**config.mk**
```make
export PLATFORM = ihp-sg13g2
export DESIGN_NAME = rom_burst_reader
export DESIGN_NICKNAME = d
export VERILOG_FILES = /design/src/rtl/rom_burst_reader.sv
export SDC_FILE = /design/constraint.sdc
export NUM_CORES = 1
export LEC_CHECK = 0
export ABC_AREA = 1
export BUFFER_PORTS_ARGS = -buffer_cell sg13g2_buf_1
export CAP_MARGIN = 10
export CORE_AREA = 22 22 85 88
export DETAILED_ROUTE_END_ITERATION = 10
export DIE_AREA = 0 0 107 110
export PLACE_DENSITY = 0.77
export SLEW_MARGIN = 20
export SYNTH_ARGS = -nofsm -noshare
export SYNTH_HDL_FRONTEND = slang
export SYNTH_SLANG_ARGS = --single-unit
```
**constraint.sdc**
```tcl
create_clock -name clk -period 1 [get_ports clk]
set_input_delay 0.15 -clock clk [delete_from_list [all_inputs] [get_ports clk]]
set_output_delay 0.15 -clock clk [all_outputs]
set_load 0.01 [all_outputs]
```
**src/rtl/rom_burst_reader.sv**
```systemverilog
// rom_burst_reader: burst read sequencer that drives the 16:1 ROM word-mux select, registers
// the mux output and presents each word downstream over valid/ready. Optional: ROM_BURST_PREFETCH_EN.
module rom_burst_reader #(
  parameter int WIDTH = 8
) (
  input  logic             clk,
  input  logic             rst_n,
  input  logic             start,
  input  logic [3:0]       start_addr,
  input  logic [3:0]       burst_len,
  output logic [3:0]       mux_a,
  input  logic [WIDTH-1:0] mux_q,
  output logic [WIDTH-1:0] dout,
  output logic             dout_valid,
  input  logic             dout_ready,
  output logic             busy,
  output logic             done
);

  typedef enum logic [1:0] {
    IDLE = 2'd0,
    LOAD = 2'd1,
    SEND = 2'd2
  } state_t;

  state_t           state_reg, state_next;
  logic [3:0]       addr_reg, addr_next;
  logic [3:0]       cnt_reg, cnt_next;
  logic [WIDTH-1:0] dout_reg, dout_next;
  logic             dout_valid_reg, dout_valid_next;
  logic             done_reg, done_next;
  logic             handshake;

  always_ff @(posedge clk) begin
    if (!rst_n) begin
      state_reg      <= IDLE;
      addr_reg       <= 4'd0;
      cnt_reg        <= 4'd0;
      dout_reg       <= '0;
      dout_valid_reg <= 1'b0;
      done_reg       <= 1'b0;
    end else begin
      state_reg      <= state_next;
      addr_reg       <= addr_next;
      cnt_reg        <= cnt_next;
      dout_reg       <= dout_next;
      dout_valid_reg <= dout_valid_next;
      done_reg       <= done_next;
    end
  end

  assign handshake = dout_valid_reg & dout_ready;

  // The mux path is combinational from addr_reg; prefetch looks one word ahead while in SEND.
  always_comb begin
    mux_a = addr_reg;
`ifdef ROM_BURST_PREFETCH_EN
    if (state_reg == SEND) begin
      mux_a = addr_reg + 4'd1;
    end
`endif
  end

  always_comb begin
    state_next      = state_reg;
    addr_next       = addr_reg;
    cnt_next        = cnt_reg;
    dout_next       = dout_reg;
    dout_valid_next = dout_valid_reg;
    done_next       = 1'b0;

    case (state_reg)
      IDLE: begin
        if (start) begin
          addr_next  = start_addr;
          cnt_next   = burst_len;
          state_next = LOAD;
        end
      end

      LOAD: begin
        dout_next       = mux_q;
        dout_valid_next = 1'b1;
        state_next      = SEND;
      end

      SEND: begin
        if (handshake) begin
          if (cnt_reg == 4'd0) begin
            // dout deliberately keeps the last word after the burst ends
            dout_valid_next = 1'b0;
            done_next       = 1'b1;
            state_next      = IDLE;
          end else begin
            addr_next = addr_reg + 4'd1;
            cnt_next  = cnt_reg - 4'd1;
`ifdef ROM_BURST_PREFETCH_EN
            dout_next       = mux_q;
            dout_valid_next = 1'b1;
            state_next      = SEND;
`else
            dout_valid_next = 1'b0;
            state_next      = LOAD;
`endif
          end
        end
      end

      default: begin
        state_next      = IDLE;
        dout_valid_next = 1'b0;
      end
    endcase
  end

  assign dout       = dout_reg;
  assign dout_valid = dout_valid_reg;
  assign done       = done_reg;
  assign busy       = (state_reg != IDLE);

endmodule

```
# [Word level (Yosys, flattened, before mapping)]
# Cells that the tools add are included.
[word_totals] regBits=20 out_inout_bits=15 wordCells=38
[classes] add_sub_neg=2 n_eq_ne=5 mux=15 n_bitwise=2 reduce_logical=8
[ops] op="$mux 4" count=6
[ops] op="$pmux 4 s2" count=2
[ops] op="$ne 2x2->1 const B" count=3
[ops] op="$pmux 2 s3" count=1
[ops] op="$add 4x1->4 const B" count=1
[ops] op="$logic_not 4->1" count=1
[ops] op="$mux 2" count=2
[ops] op="$reduce_and 2->1" count=2
[ops] op="$reduce_and 4->1" count=1
[ops] op="$reduce_bool 2->1" count=2
[ops] op="$sub 4x1->4 const B" count=1
[ops] op="$mux 1" count=3
[ops] op="$pmux 1 s3" count=1
[ops] op="$reduce_and 3->1" count=1
[ops] op="$eq 2x1->1 const B" count=1
[ops] op="$eq 2x2->1 const B" count=1
[ops] op="$logic_not 2->1" count=1
[ops] op="$and 1x1->1" count=1
[ops] op="$not 1->1" count=1

# [Depth between registers and ports, before layout]
# Gate-level depths: netlist of run 1.
[logic_depth] depth_word=4 depth_mapped=9 depth_no_buf=9

# [Worst setup path after synthesis of run 1]
# No wires, ideal clock.
[synth_path] path_type="reg2reg" startpoint="reg state_reg[1]" endpoint="reg cnt_reg[3]" setup_time_ns=0.122 t_arrival_ns=0.692 path_slack_ns=0.186 path_stages_with_launch=8 n_path_buf=1 cell_sequence="dfrbpq_1 > inv_2 > nor2_2 > buf_2 > nand4_1 > nand2_1 > nor2b_1 > nor3_1"
[synth_via] elab_chain_len=3
[synth_lines] element="start: declaration" line="26" text="state_t state_reg, state_next;"
[synth_lines] element="start signal: assignment" line="43" text="state_reg <= state_next;"
[synth_lines] element="$eq 2x2->1 or $logic_not 2->1 (tied branches)" line="72" text="case (state_reg)"
[synth_lines] element="$ne 2x2->1 (no line) or $reduce_bool 2->1 (tied branches)"
[synth_lines] element="$reduce_and 4->1 (no line)"
[synth_lines] element="end signal: assignment" line="45" text="cnt_reg <= cnt_next;"
[synth_lines] element="end: declaration" line="28" text="logic [3:0] cnt_reg, cnt_next;"
# Several ways; a longest one is shown, not always the timed one.
# A chain may end at the register's enable or synchronous reset.

# [Final worst setup path of run 1]
[layout_path] startpoint="reg state_reg[1]" endpoint="reg addr_reg[3] (netlist: mux_a[3])"
[layout_via] elab_chain_len=3
[layout_lines] element="$eq 2x2->1 or $logic_not 2->1 (tied branches)" line="72"
[layout_lines] element="$ne 2x2->1 (no line) or $reduce_bool 2->1 (tied branches)"
[layout_lines] element="$reduce_and 4->1 (no line)"
[layout_lines] element="end signal: assignment" line="44" text="addr_reg <= addr_next;"
[layout_lines] element="end: declaration" line="27" text="logic [3:0] addr_reg, addr_next;"
# Several ways; a longest one is shown, not always the timed one.

==> flow_metrics.py, run 1 <==
metrics = {
    "routing": {
        "wl_metal4_um": 136,
        "drt_iter0_drc": 67,
        "viasPerCell": 4.922,
        "wl_metal2_um": 2057,
        "num_vias": 1009,
        "ant_nets": 0,
        "wire_per_inst_um": 19.28,
        "wl_metal3_um": 1756,
        "drt-total-wl_um": 3953,
        "drc": 0,
        "dr.pass1.iters": 4,
    },
    "power": {
        "leakage_nw": 105.8,
        "power.share.clock_pct": 9.6,
        "p_int_mw": 1.881,
        "power_switching_mw": 0.8188,
        "total_power_mw": 2.700,
        "power_frac_comb_pct": 33.6,
        "switching_share_pct": 30.33,
        "max-vdd-ir-drop_mv": 15.12,
        "pwr-share-seq_pct": 56.7,
        "power_density_nw_per_um2": 1100,
    },
    "cells_and_area": {
        "fill_cells": 236,
        "final_common_cell": "buf_1",
        "fin_util_pct": 60.75,
        "syn_to_final_growth_pct": 27.40,
        "drive_gt1_share_pct": 10.24,
        "most-common-layout-cells": "45 x buf_1, 24 x nand2_1, 20 x tiehi, 18 x dfrbpq_1, 17 x inv_1",
        "nets": 227,
        "antenna_cells": 0,
        "largest_register_ffs": 8,
    },
    "die": {
        "core.rowCount": 17,
        "start_util_pct": 47.69,
        "die_area_um2": 11770,
        "taps": 0,
        "ios": 35,
        "die_x_um": 107,
        "die_h_um": 110,
        "core_area_um2": 4041,
    },
    "sta": {
        "finalClockSkew_ns": 0.005586,
        "fmax_mhz": 1046,
        "finalMaxSlewViolations": 0,
        "timing.hold.ws_ns": 0.1131,
        "finalSetupViolCount": 0,
        "rsz0062_at_grt": "true",
        "maxSlewHeadroom_pct": 93.25,
        "setup_tns_ns": 0,
        "tightest_slew_ns": 0.1692,
        "drv_fanout": 0,
        "report.final.hold_viol_count": 0,
        "fin_crit_sh_pct": 95.63,
        "period_needed_ns": 0.9563,
    },
    "global_routing": {
        "grt_pass1_vias": 1011,
        "gr-total-overflow": 0,
        "track_usage_pct": 5.068,
        "grt_pass1_wl_um": 6336,
        "antenna_found_initial": 0,
        "grt_max_degree": 9,
    },
    "clocking": {
        "cts_sinks": 20,
        "cts_made_buffers": 5,
        "htree_num_levels": 2,
        "cts-root-buf": "buf_2",
        "cts_buffer_depth": 2,
        "clk_pin_slew_ns": 0.06,
        "clk_latency_ns": 0.19,
        "cts_tree": "built",
    },
    "place": {
        "place_hpwl_um": 3223,
        "io_buffers": 34,
        "finalWeightedCongestion": 0.5299,
    },
    "setup_path": {
        "crit_chain": "inv_2, nor2_2, buf_4, buf_1, nand3_1, o21ai_1, nor2_1, nor2_1",
        "critPathBufInv": 3,
        "critPathTopFamily": "simple AND/OR/NAND/NOR gates",
        "crit_path_max_incr_delay_ns": 0.21,
        "setup.worst_path.end_class": "flip-flop",
        "slowest_stage": "dfrbpq_2",
        "worstSetupPathType": "reg2reg",
        "crit_path_frequent_cell": "nor2_1",
        "worstSetupStartpointType": "flip-flop",
        "cp_max_fo": 7,
        "cp.arrival_ns": 1.04,
        "worstPathRequired_ns": 1.08,
    },
    "synth": {
        "synthCells": 136,
        "ys_seq_area_share_pct": 50.85,
        "synth.avg_cell_area_um2": 14.17,
        "synthesis.area_um2": 1927,
        "yosysUniqueCellTypes": 22,
        "synth_seq_cells": 20,
        "yosysWarnings": 1,
    },
    "hold_path": {
        "hold_path_class": "in2reg",
    },
    "job": {
        "max_cap_violations": 0,
    },
    "outcome": {
        "outcome": "finished clean",
    },
}
## final timing paths
path	depth (start not counted)	from	to	slack (ns)
worst min register to register	2	dout_valid	dout_valid	0.31
worst max register to register	8	state_reg[1]	mux_a[3]	0.04
worst min-delay path	3	mux_q[7]	dout[7]	0.11
worst max-delay path	8	state_reg[1]	mux_a[3]	0.04
## per-stage QoR
| step | cells | worst slack, ns | instance area, um2 |
|---|---|---|---|
| floorplan | 155 | 0.1857 | 2065 |
| global placement | 195 | 0.1088 | 2357 |
| finish | 205 | 0.04370 | 2455 |
| detailed placement | 195 | 0.05456 | 2357 |
| global route | 205 | -0.04043 | 2455 |
| CTS | 200 | 0.04246 | 2402 |
## area by class of cell
type	count	area, um2	area share, %
tie	20	145.2	5.913
inverter	20	114.3	4.656
timing repair buffer	48	359.3	14.63
sequential	20	983.4	40.06
clock buffer	5	45.36	1.848
multi-input combinational	92	807.4	32.89
## repair_timing
item                                    in CTS  in global routing
resized for setup                            0                  5
hold endpoints to repair                     0                  0
hold buffers                                 0                  0
setup buffers                                0                  5
endpoints found under the setup margin       0                  9
## synthesized netlist by cell type
| library cell | n | share of area (%) |
|---|---|---|
| a21oi_1 | 15 | 7.1 |
| a22oi_1 | 1 | 0.56 |
| and3_1 | 1 | 0.66 |
| buf_1 | 1 | 0.38 |
| buf_2 | 2 | 0.94 |
| dfrbpq_1 | 20 | 51 |
| inv_1 | 17 | 4.8 |
| inv_2 | 3 | 1.1 |
| nand2_1 | 25 | 9.4 |
| nand2_2 | 3 | 1.7 |
| nand2b_1 | 1 | 0.47 |
| nand3_1 | 7 | 3.3 |
| nand4_1 | 1 | 0.56 |
| nor2_1 | 14 | 5.3 |
| nor2_2 | 3 | 1.7 |
| nor2b_1 | 5 | 2.4 |
| nor3_1 | 1 | 0.47 |
| nor4_1 | 1 | 0.56 |
| o21ai_1 | 11 | 5.2 |
| tiehi | 1 | 0.38 |
| xnor2_1 | 2 | 1.5 |
| xor2_1 | 1 | 0.75 |
## power by group through the flow
stage | combinational [mW] | sequential, mW | clock, mW
floorplan | 0.539 | 1.55 | 0
global placement | 0.824 | 1.53 | 0
detailed placement | 0.858 | 1.54 | 0
CTS | 0.862 | 1.53 | 0.273
global route | 1.04 | 1.55 | 0.299
finish | 0.908 | 1.53 | 0.260
## cells by family (layout without fill, tap and decap cells)
logic type	after synthesis	after routing	synth area share [%]
DFF	20	20	50.85
AOI/OAI and AO/OA	27	27	12.80
buffers and inverters	23	73	7.251
and+or+nand+nor	62	62	26.46
xor gates and xnor gates	3	3	2.260
other	1	20	0.3767
## worst min-delay path, stage by stage
cell and delay, ns:
buf_1 0.05, inv_1 0.03, a21oi_1 0.04
## per-layer routing
| layer | part of all wire [%] | track usage, % |
|---|---|---|
| Metal3 | 44 | 7.516 |
| Metal2 | 52 | 13.40 |
| Metal5 | 0.076 | 0 |
| Metal4 | 3.4 | 0 |
No activity file was read; power rests on OpenSTA's default activity.
==> inputs of run 2 (changes only) <==
PLACE_DENSITY = default   (was 0.77)
PLACE_DENSITY_LB_ADDON = 0.05   (was default)
==> flow_metrics.py, run 2 (same netlist as run 1, synthesis figures left out) <==
metrics = {
    "global_routing": {
        "grt_pass1_wl_um": 6012,
        "track_usage_pct": 4.861,
        "grt_pass1_vias": 996,
        "gr-total-overflow": 0,
        "antenna_found_initial": 0,
        "grt_max_degree": 9,
    },
    "cells_and_area": {
        "largest_register_ffs": 8,
        "fin_util_pct": 61.83,
        "final-seq-area_um2": 983.4,
        "final_common_cell": "buf_1",
        "fill_cells": 225,
        "syn_to_final_growth_pct": 29.66,
        "most-common-layout-cells": "49 x buf_1, 22 x nand2_1, 20 x tiehi, 18 x dfrbpq_1, 15 x inv_1",
        "nets": 229,
        "drive_gt1_share_pct": 13.04,
        "antenna_cells": 0,
        "multiInputGateArea_um2": 836.4,
    },
    "setup_path": {
        "slowest_stage": "dfrbpq_2",
        "r2r_cells": 9,
        "crit_cells": 9,
        "crit_chain": "inv_2, nor2_2, nand2_2, o21ai_1, inv_2, buf_1, nand3_1, nand2_1, nor2_2",
        "rrSetupSlack_ns": 0.04,
        "setup.worst_path.end_class": "flip-flop",
        "worstPathRequired_ns": 1.07,
        "worstSetupStartpointType": "flip-flop",
        "cp.arrival_ns": 1.03,
        "critPathBufInv": 3,
        "worstSetupPathType": "reg2reg",
        "critPathTopFamily": "simple AND/OR/NAND/NOR gates",
        "cp_max_fo": 5,
        "crit_path_max_incr_delay_ns": 0.21,
    },
    "place": {
        "dp_slack_ns": 0.007840,
        "place_hpwl_um": 3017,
        "io_buffers": 34,
        "finalWeightedCongestion": 0.5131,
    },
    "die": {
        "ios": 35,
        "start_util_pct": 47.69,
        "die_area_um2": 11770,
        "core.rowCount": 17,
        "die_x_um": 107,
        "core_area_um2": 4041,
        "die_h_um": 110,
        "taps": 0,
    },
    "routing": {
        "dr.pass1.iters": 4,
        "drc": 0,
        "drt_iter0_drc": 42,
        "viasPerCell": 5.039,
        "num_vias": 1043,
        "wire_per_inst_um": 18.43,
        "drt-total-wl_um": 3815,
        "ant_nets": 0,
    },
    "clocking": {
        "cts_sinks": 20,
        "cts_tree": "built",
        "cts_hold_buf": 0,
        "cts-root-buf": "buf_2",
        "htree_num_levels": 2,
        "cts_buffer_depth": 2,
        "cts_made_buffers": 5,
        "clk_pin_slew_ns": 0.06,
        "clk_latency_ns": 0.19,
    },
    "sta": {
        "finalClockSkew_ns": 0.009877,
        "rsz0062_at_grt": "true",
        "maxSlewHeadroom_pct": 93.53,
        "report.final.hold_viol_count": 0,
        "timing.hold.ws_ns": 0.1129,
        "drv_fanout": 0,
        "finalMaxSlewViolations": 0,
        "fmax_mhz": 1040,
        "fin_crit_sh_pct": 96.17,
        "setup_slack_ns": 0.03833,
        "finalSetupViolCount": 0,
        "period_needed_ns": 0.9617,
        "tightest_slew_ns": 0.1624,
    },
    "job": {
        "max_cap_violations": 0,
    },
    "hold_path": {
        "hold_depth": 3,
        "hold_path_class": "in2reg",
    },
    "power": {
        "max-vdd-ir-drop_mv": 13.76,
        "total_power_mw": 2.731,
        "leakage_nw": 104.9,
        "power_density_nw_per_um2": 1093,
    },
    "outcome": {
        "outcome": "finished clean",
    },
}
==> run 2: changes by cell type in the layout (fill, tap and decap cells not counted), moves of 2 or more <==
cell     before  now
a21oi_1      15   13
a21oi_2       0    2
buf_1        45   49
buf_2         7    5
inv_1        17   15
inv_2         3    5
nand2_1      24   22
nand2_2       4    6
==> run 2: worst paths after layout <==
| kind | from | endpoint |
|---|---|---|
| hold / removal | mux_q[7] | dout[7] |
| setup reg to reg | state_reg[1] | mux_a[0] |
| hold reg to reg | dout_valid | dout_valid |
| setup / recovery | state_reg[1] | mux_a[0] |
==> run 2: worst min-delay path, cell delays in order <==
cell,delay (ns)
buf_1,0.05
inv_1,0.03
a21oi_1,0.04
==> run 2: cell type report <==
cell class              count  share of cell area, %
flip-flops and latches     20                  39.36
clock buffers               5                  1.816
inverters                  20                  4.720
repair buffers             50                  14.81
multi-input cells          92                  33.48
tie cells                  20                  5.810
==> run 2: layer usage <==
layer   track usage, %  vias up  routed length (um)
Metal5               0        -                   0
Metal4               0        0                  85
Metal3           7.771       17                1743
Metal2           12.13      458                1987
Metal1               -      568                   -
==> run 2: through the flow <==
stage	area, um2	std cells	TNS, ns
finish	2498	207	0
detailed placement	2330	192	0
floorplan	2065	155	0
CTS	2377	197	0
global route	2498	207	-0.2728
global placement	2330	192	0
==> run 2: timing repair <==
item,in CTS,in global routing
setup buffers,0,10
endpoints found under the setup margin,2,8
pin swaps,0,6
gates resized for setup,1,13
==> run 2: where the power goes <==
group | internal, mW | total [mW] | switching, mW
sequential | 1.41 | 1.52 | 0.112
clock | 0.0998 | 0.269 | 0.169
combinational | 0.379 | 0.938 | 0.559
==> inputs of run 3 (changes only) <==
CORE_AREA = default   (was 22 22 85 88)
CORE_MARGIN = 22   (was default)
CORE_UTILIZATION = 40   (was default)
DIE_AREA = default   (was 0 0 107 110)
==> flow_metrics.py, run 3 (same netlist as run 1, synthesis figures left out) <==
metrics = {
    "power": {
        "pwr-share-seq_pct": 55.7,
        "power_frac_comb_pct": 34.6,
        "power_density_nw_per_um2": 1088,
        "power.share.clock_pct": 9.7,
        "total_power_mw": 2.713,
        "p_int_mw": 1.906,
        "switching_share_pct": 29.73,
        "leakage_nw": 143.0,
        "max-vdd-ir-drop_mv": 10.27,
        "power_switching_mw": 0.8066,
    },
    "setup_path": {
        "cp_max_fo": 5,
        "crit_chain": "inv_2, nor2_2, buf_8, buf_1, nor2b_1, a21oi_1, nand3_1, nand2_1, nor2_1",
        "cp.arrival_ns": 1.03,
        "worstPathRequired_ns": 1.08,
        "critPathBufInv": 3,
        "slowest_stage": "dfrbpq_2",
        "crit_path_max_incr_delay_ns": 0.21,
        "worstSetupStartpointType": "flip-flop",
        "setup.worst_path.end_class": "flip-flop",
        "worstSetupPathType": "reg2reg",
        "critPathTopFamily": "simple AND/OR/NAND/NOR gates",
    },
    "sta": {
        "setup_slack_ns": 0.04989,
        "finalSetupViolCount": 0,
        "report.final.hold_viol_count": 0,
        "fin_crit_sh_pct": 95.01,
        "fmax_mhz": 1053,
        "maxSlewHeadroom_pct": 93.40,
        "finalMaxSlewViolations": 0,
        "setup_tns_ns": 0,
        "period_needed_ns": 0.9501,
        "tightest_slew_ns": 0.1656,
        "drv_fanout": 0,
        "finalClockSkew_ns": 0.001185,
    },
    "place": {
        "place_inst": 197,
        "finalWeightedCongestion": 0.5018,
        "io_buffers": 34,
        "dp_slack_ns": 0.06038,
        "place_hpwl_um": 3047,
    },
    "clocking": {
        "htree_num_levels": 2,
        "cts_sinks": 20,
        "cts_tree": "built",
        "cts_made_buffers": 5,
        "cts_buffer_depth": 2,
        "cts-root-buf": "buf_2",
        "clk_latency_ns": 0.19,
        "clk_pin_slew_ns": 0.06,
    },
    "global_routing": {
        "grt_pass1_wl_um": 6141,
        "grt_max_degree": 9,
        "antenna_found_initial": 0,
        "grt_pass1_vias": 1050,
        "gr-total-overflow": 0,
        "track_usage_pct": 4.487,
    },
    "cells_and_area": {
        "nets": 231,
        "drive_gt1_share_pct": 10.05,
        "antenna_cells": 0,
        "most-common-layout-cells": "48 x buf_1, 24 x nand2_1, 20 x tiehi, 19 x dfrbpq_1, 17 x inv_1",
        "finalNonFillerCells": 209,
        "final_common_cell": "buf_1",
        "largest_register_ffs": 8,
        "syn_to_final_growth_pct": 29.38,
    },
    "routing": {
        "wl_metal4_um": 98,
        "viasPerCell": 4.742,
        "wl_metal2_um": 2026,
        "drt_iter0_drc": 24,
        "num_vias": 991,
        "dr.pass1.iters": 3,
        "wire_per_inst_um": 18.14,
        "wl_metal3_um": 1667,
        "ant_nets": 0,
        "drc": 0,
        "drt-total-wl_um": 3791,
    },
    "die": {
        "ios": 35,
        "die_h_um": 113.4,
        "taps": 0,
        "core.rowCount": 18,
        "die_area_um2": 12860,
        "die_x_um": 113.4,
        "core_area_um2": 4703,
        "start_util_pct": 40.97,
    },
    "hold_path": {
        "hold_path_class": "in2reg",
    },
    "outcome": {
        "outcome": "finished clean",
    },
    "job": {
        "max_cap_violations": 0,
    },
}
run 3: cell types whose count changed in the layout (fill, tap and decap cells not counted), sizes merged:
| cell | previous run | this run |
|---|---|---|
| buf | 55 | 57 |
run 3: area by class of cell:
class,instances,area (um2)
fillers,310,2210
flip-flops and latches,20,981.6
multi-input cells,92,807.4
repair buffers,52,399.2
tie cells,20,145.2
inverters,20,114.3
clock buffers,5,45.36
run 3: through the flow:
| stage | utilization [%] | hold WS [ns] | area [um2] |
|---|---|---|---|
| 3_3_place_gp | 50.42 | 0.2988 | 2371 |
| 5_1_grt | 53.01 | 0.08910 | 2493 |
| 4_1_cts | 51.39 | 0.09694 | 2417 |
| 6_report | 53.01 | 0.1093 | 2493 |
| 2_1_floorplan | - | 0.2371 | 2065 |
| 3_5_place_dp | 50.42 | 0.3023 | 2371 |
run 3: worst paths after layout:
kind	start	end	slack, ns	cells past startpoint
setup / recovery	state_reg[1]	cnt_reg[1]	0.05	9
hold / removal	mux_q[3]	dout[3]	0.11	3
setup reg to reg	state_reg[1]	cnt_reg[1]	0.05	9
hold reg to reg	dout_valid	dout_valid	0.31	2
run 3: metal layers:
layer | part of all wire, % | vias to the layer above | track usage (%)
Metal5 | 0 | - | 0
Metal4 | 2.6 | 0 | 0
Metal3 | 44 | 14 | 7.241
Metal2 | 53 | 403 | 11.21
Metal1 | - | 574 | -
run 3: worst min-delay path, delay by kind of cell:
family          cells  cell delay (ns)
buf+inv             2             0.08
compound gates      1             0.05
run 3: timing repair:
action / in CTS / in global routing
setup buffers: 0 / 7
gates resized for setup: 0 / 6
hold buffers: 0 / 0
setup endpoints to repair: 0 / 5
run 3: power groups by stage:
stage	Clock, mW	Combinational (mW)	Sequential (mW)
6_report	0.262	0.940	1.51
5_1_grt	0.308	1.07	1.53
4_1_cts	0.282	0.880	1.51
3_5_place_dp	0	0.875	1.53
3_3_place_gp	0	0.859	1.53
2_1_floorplan	0	0.539	1.55
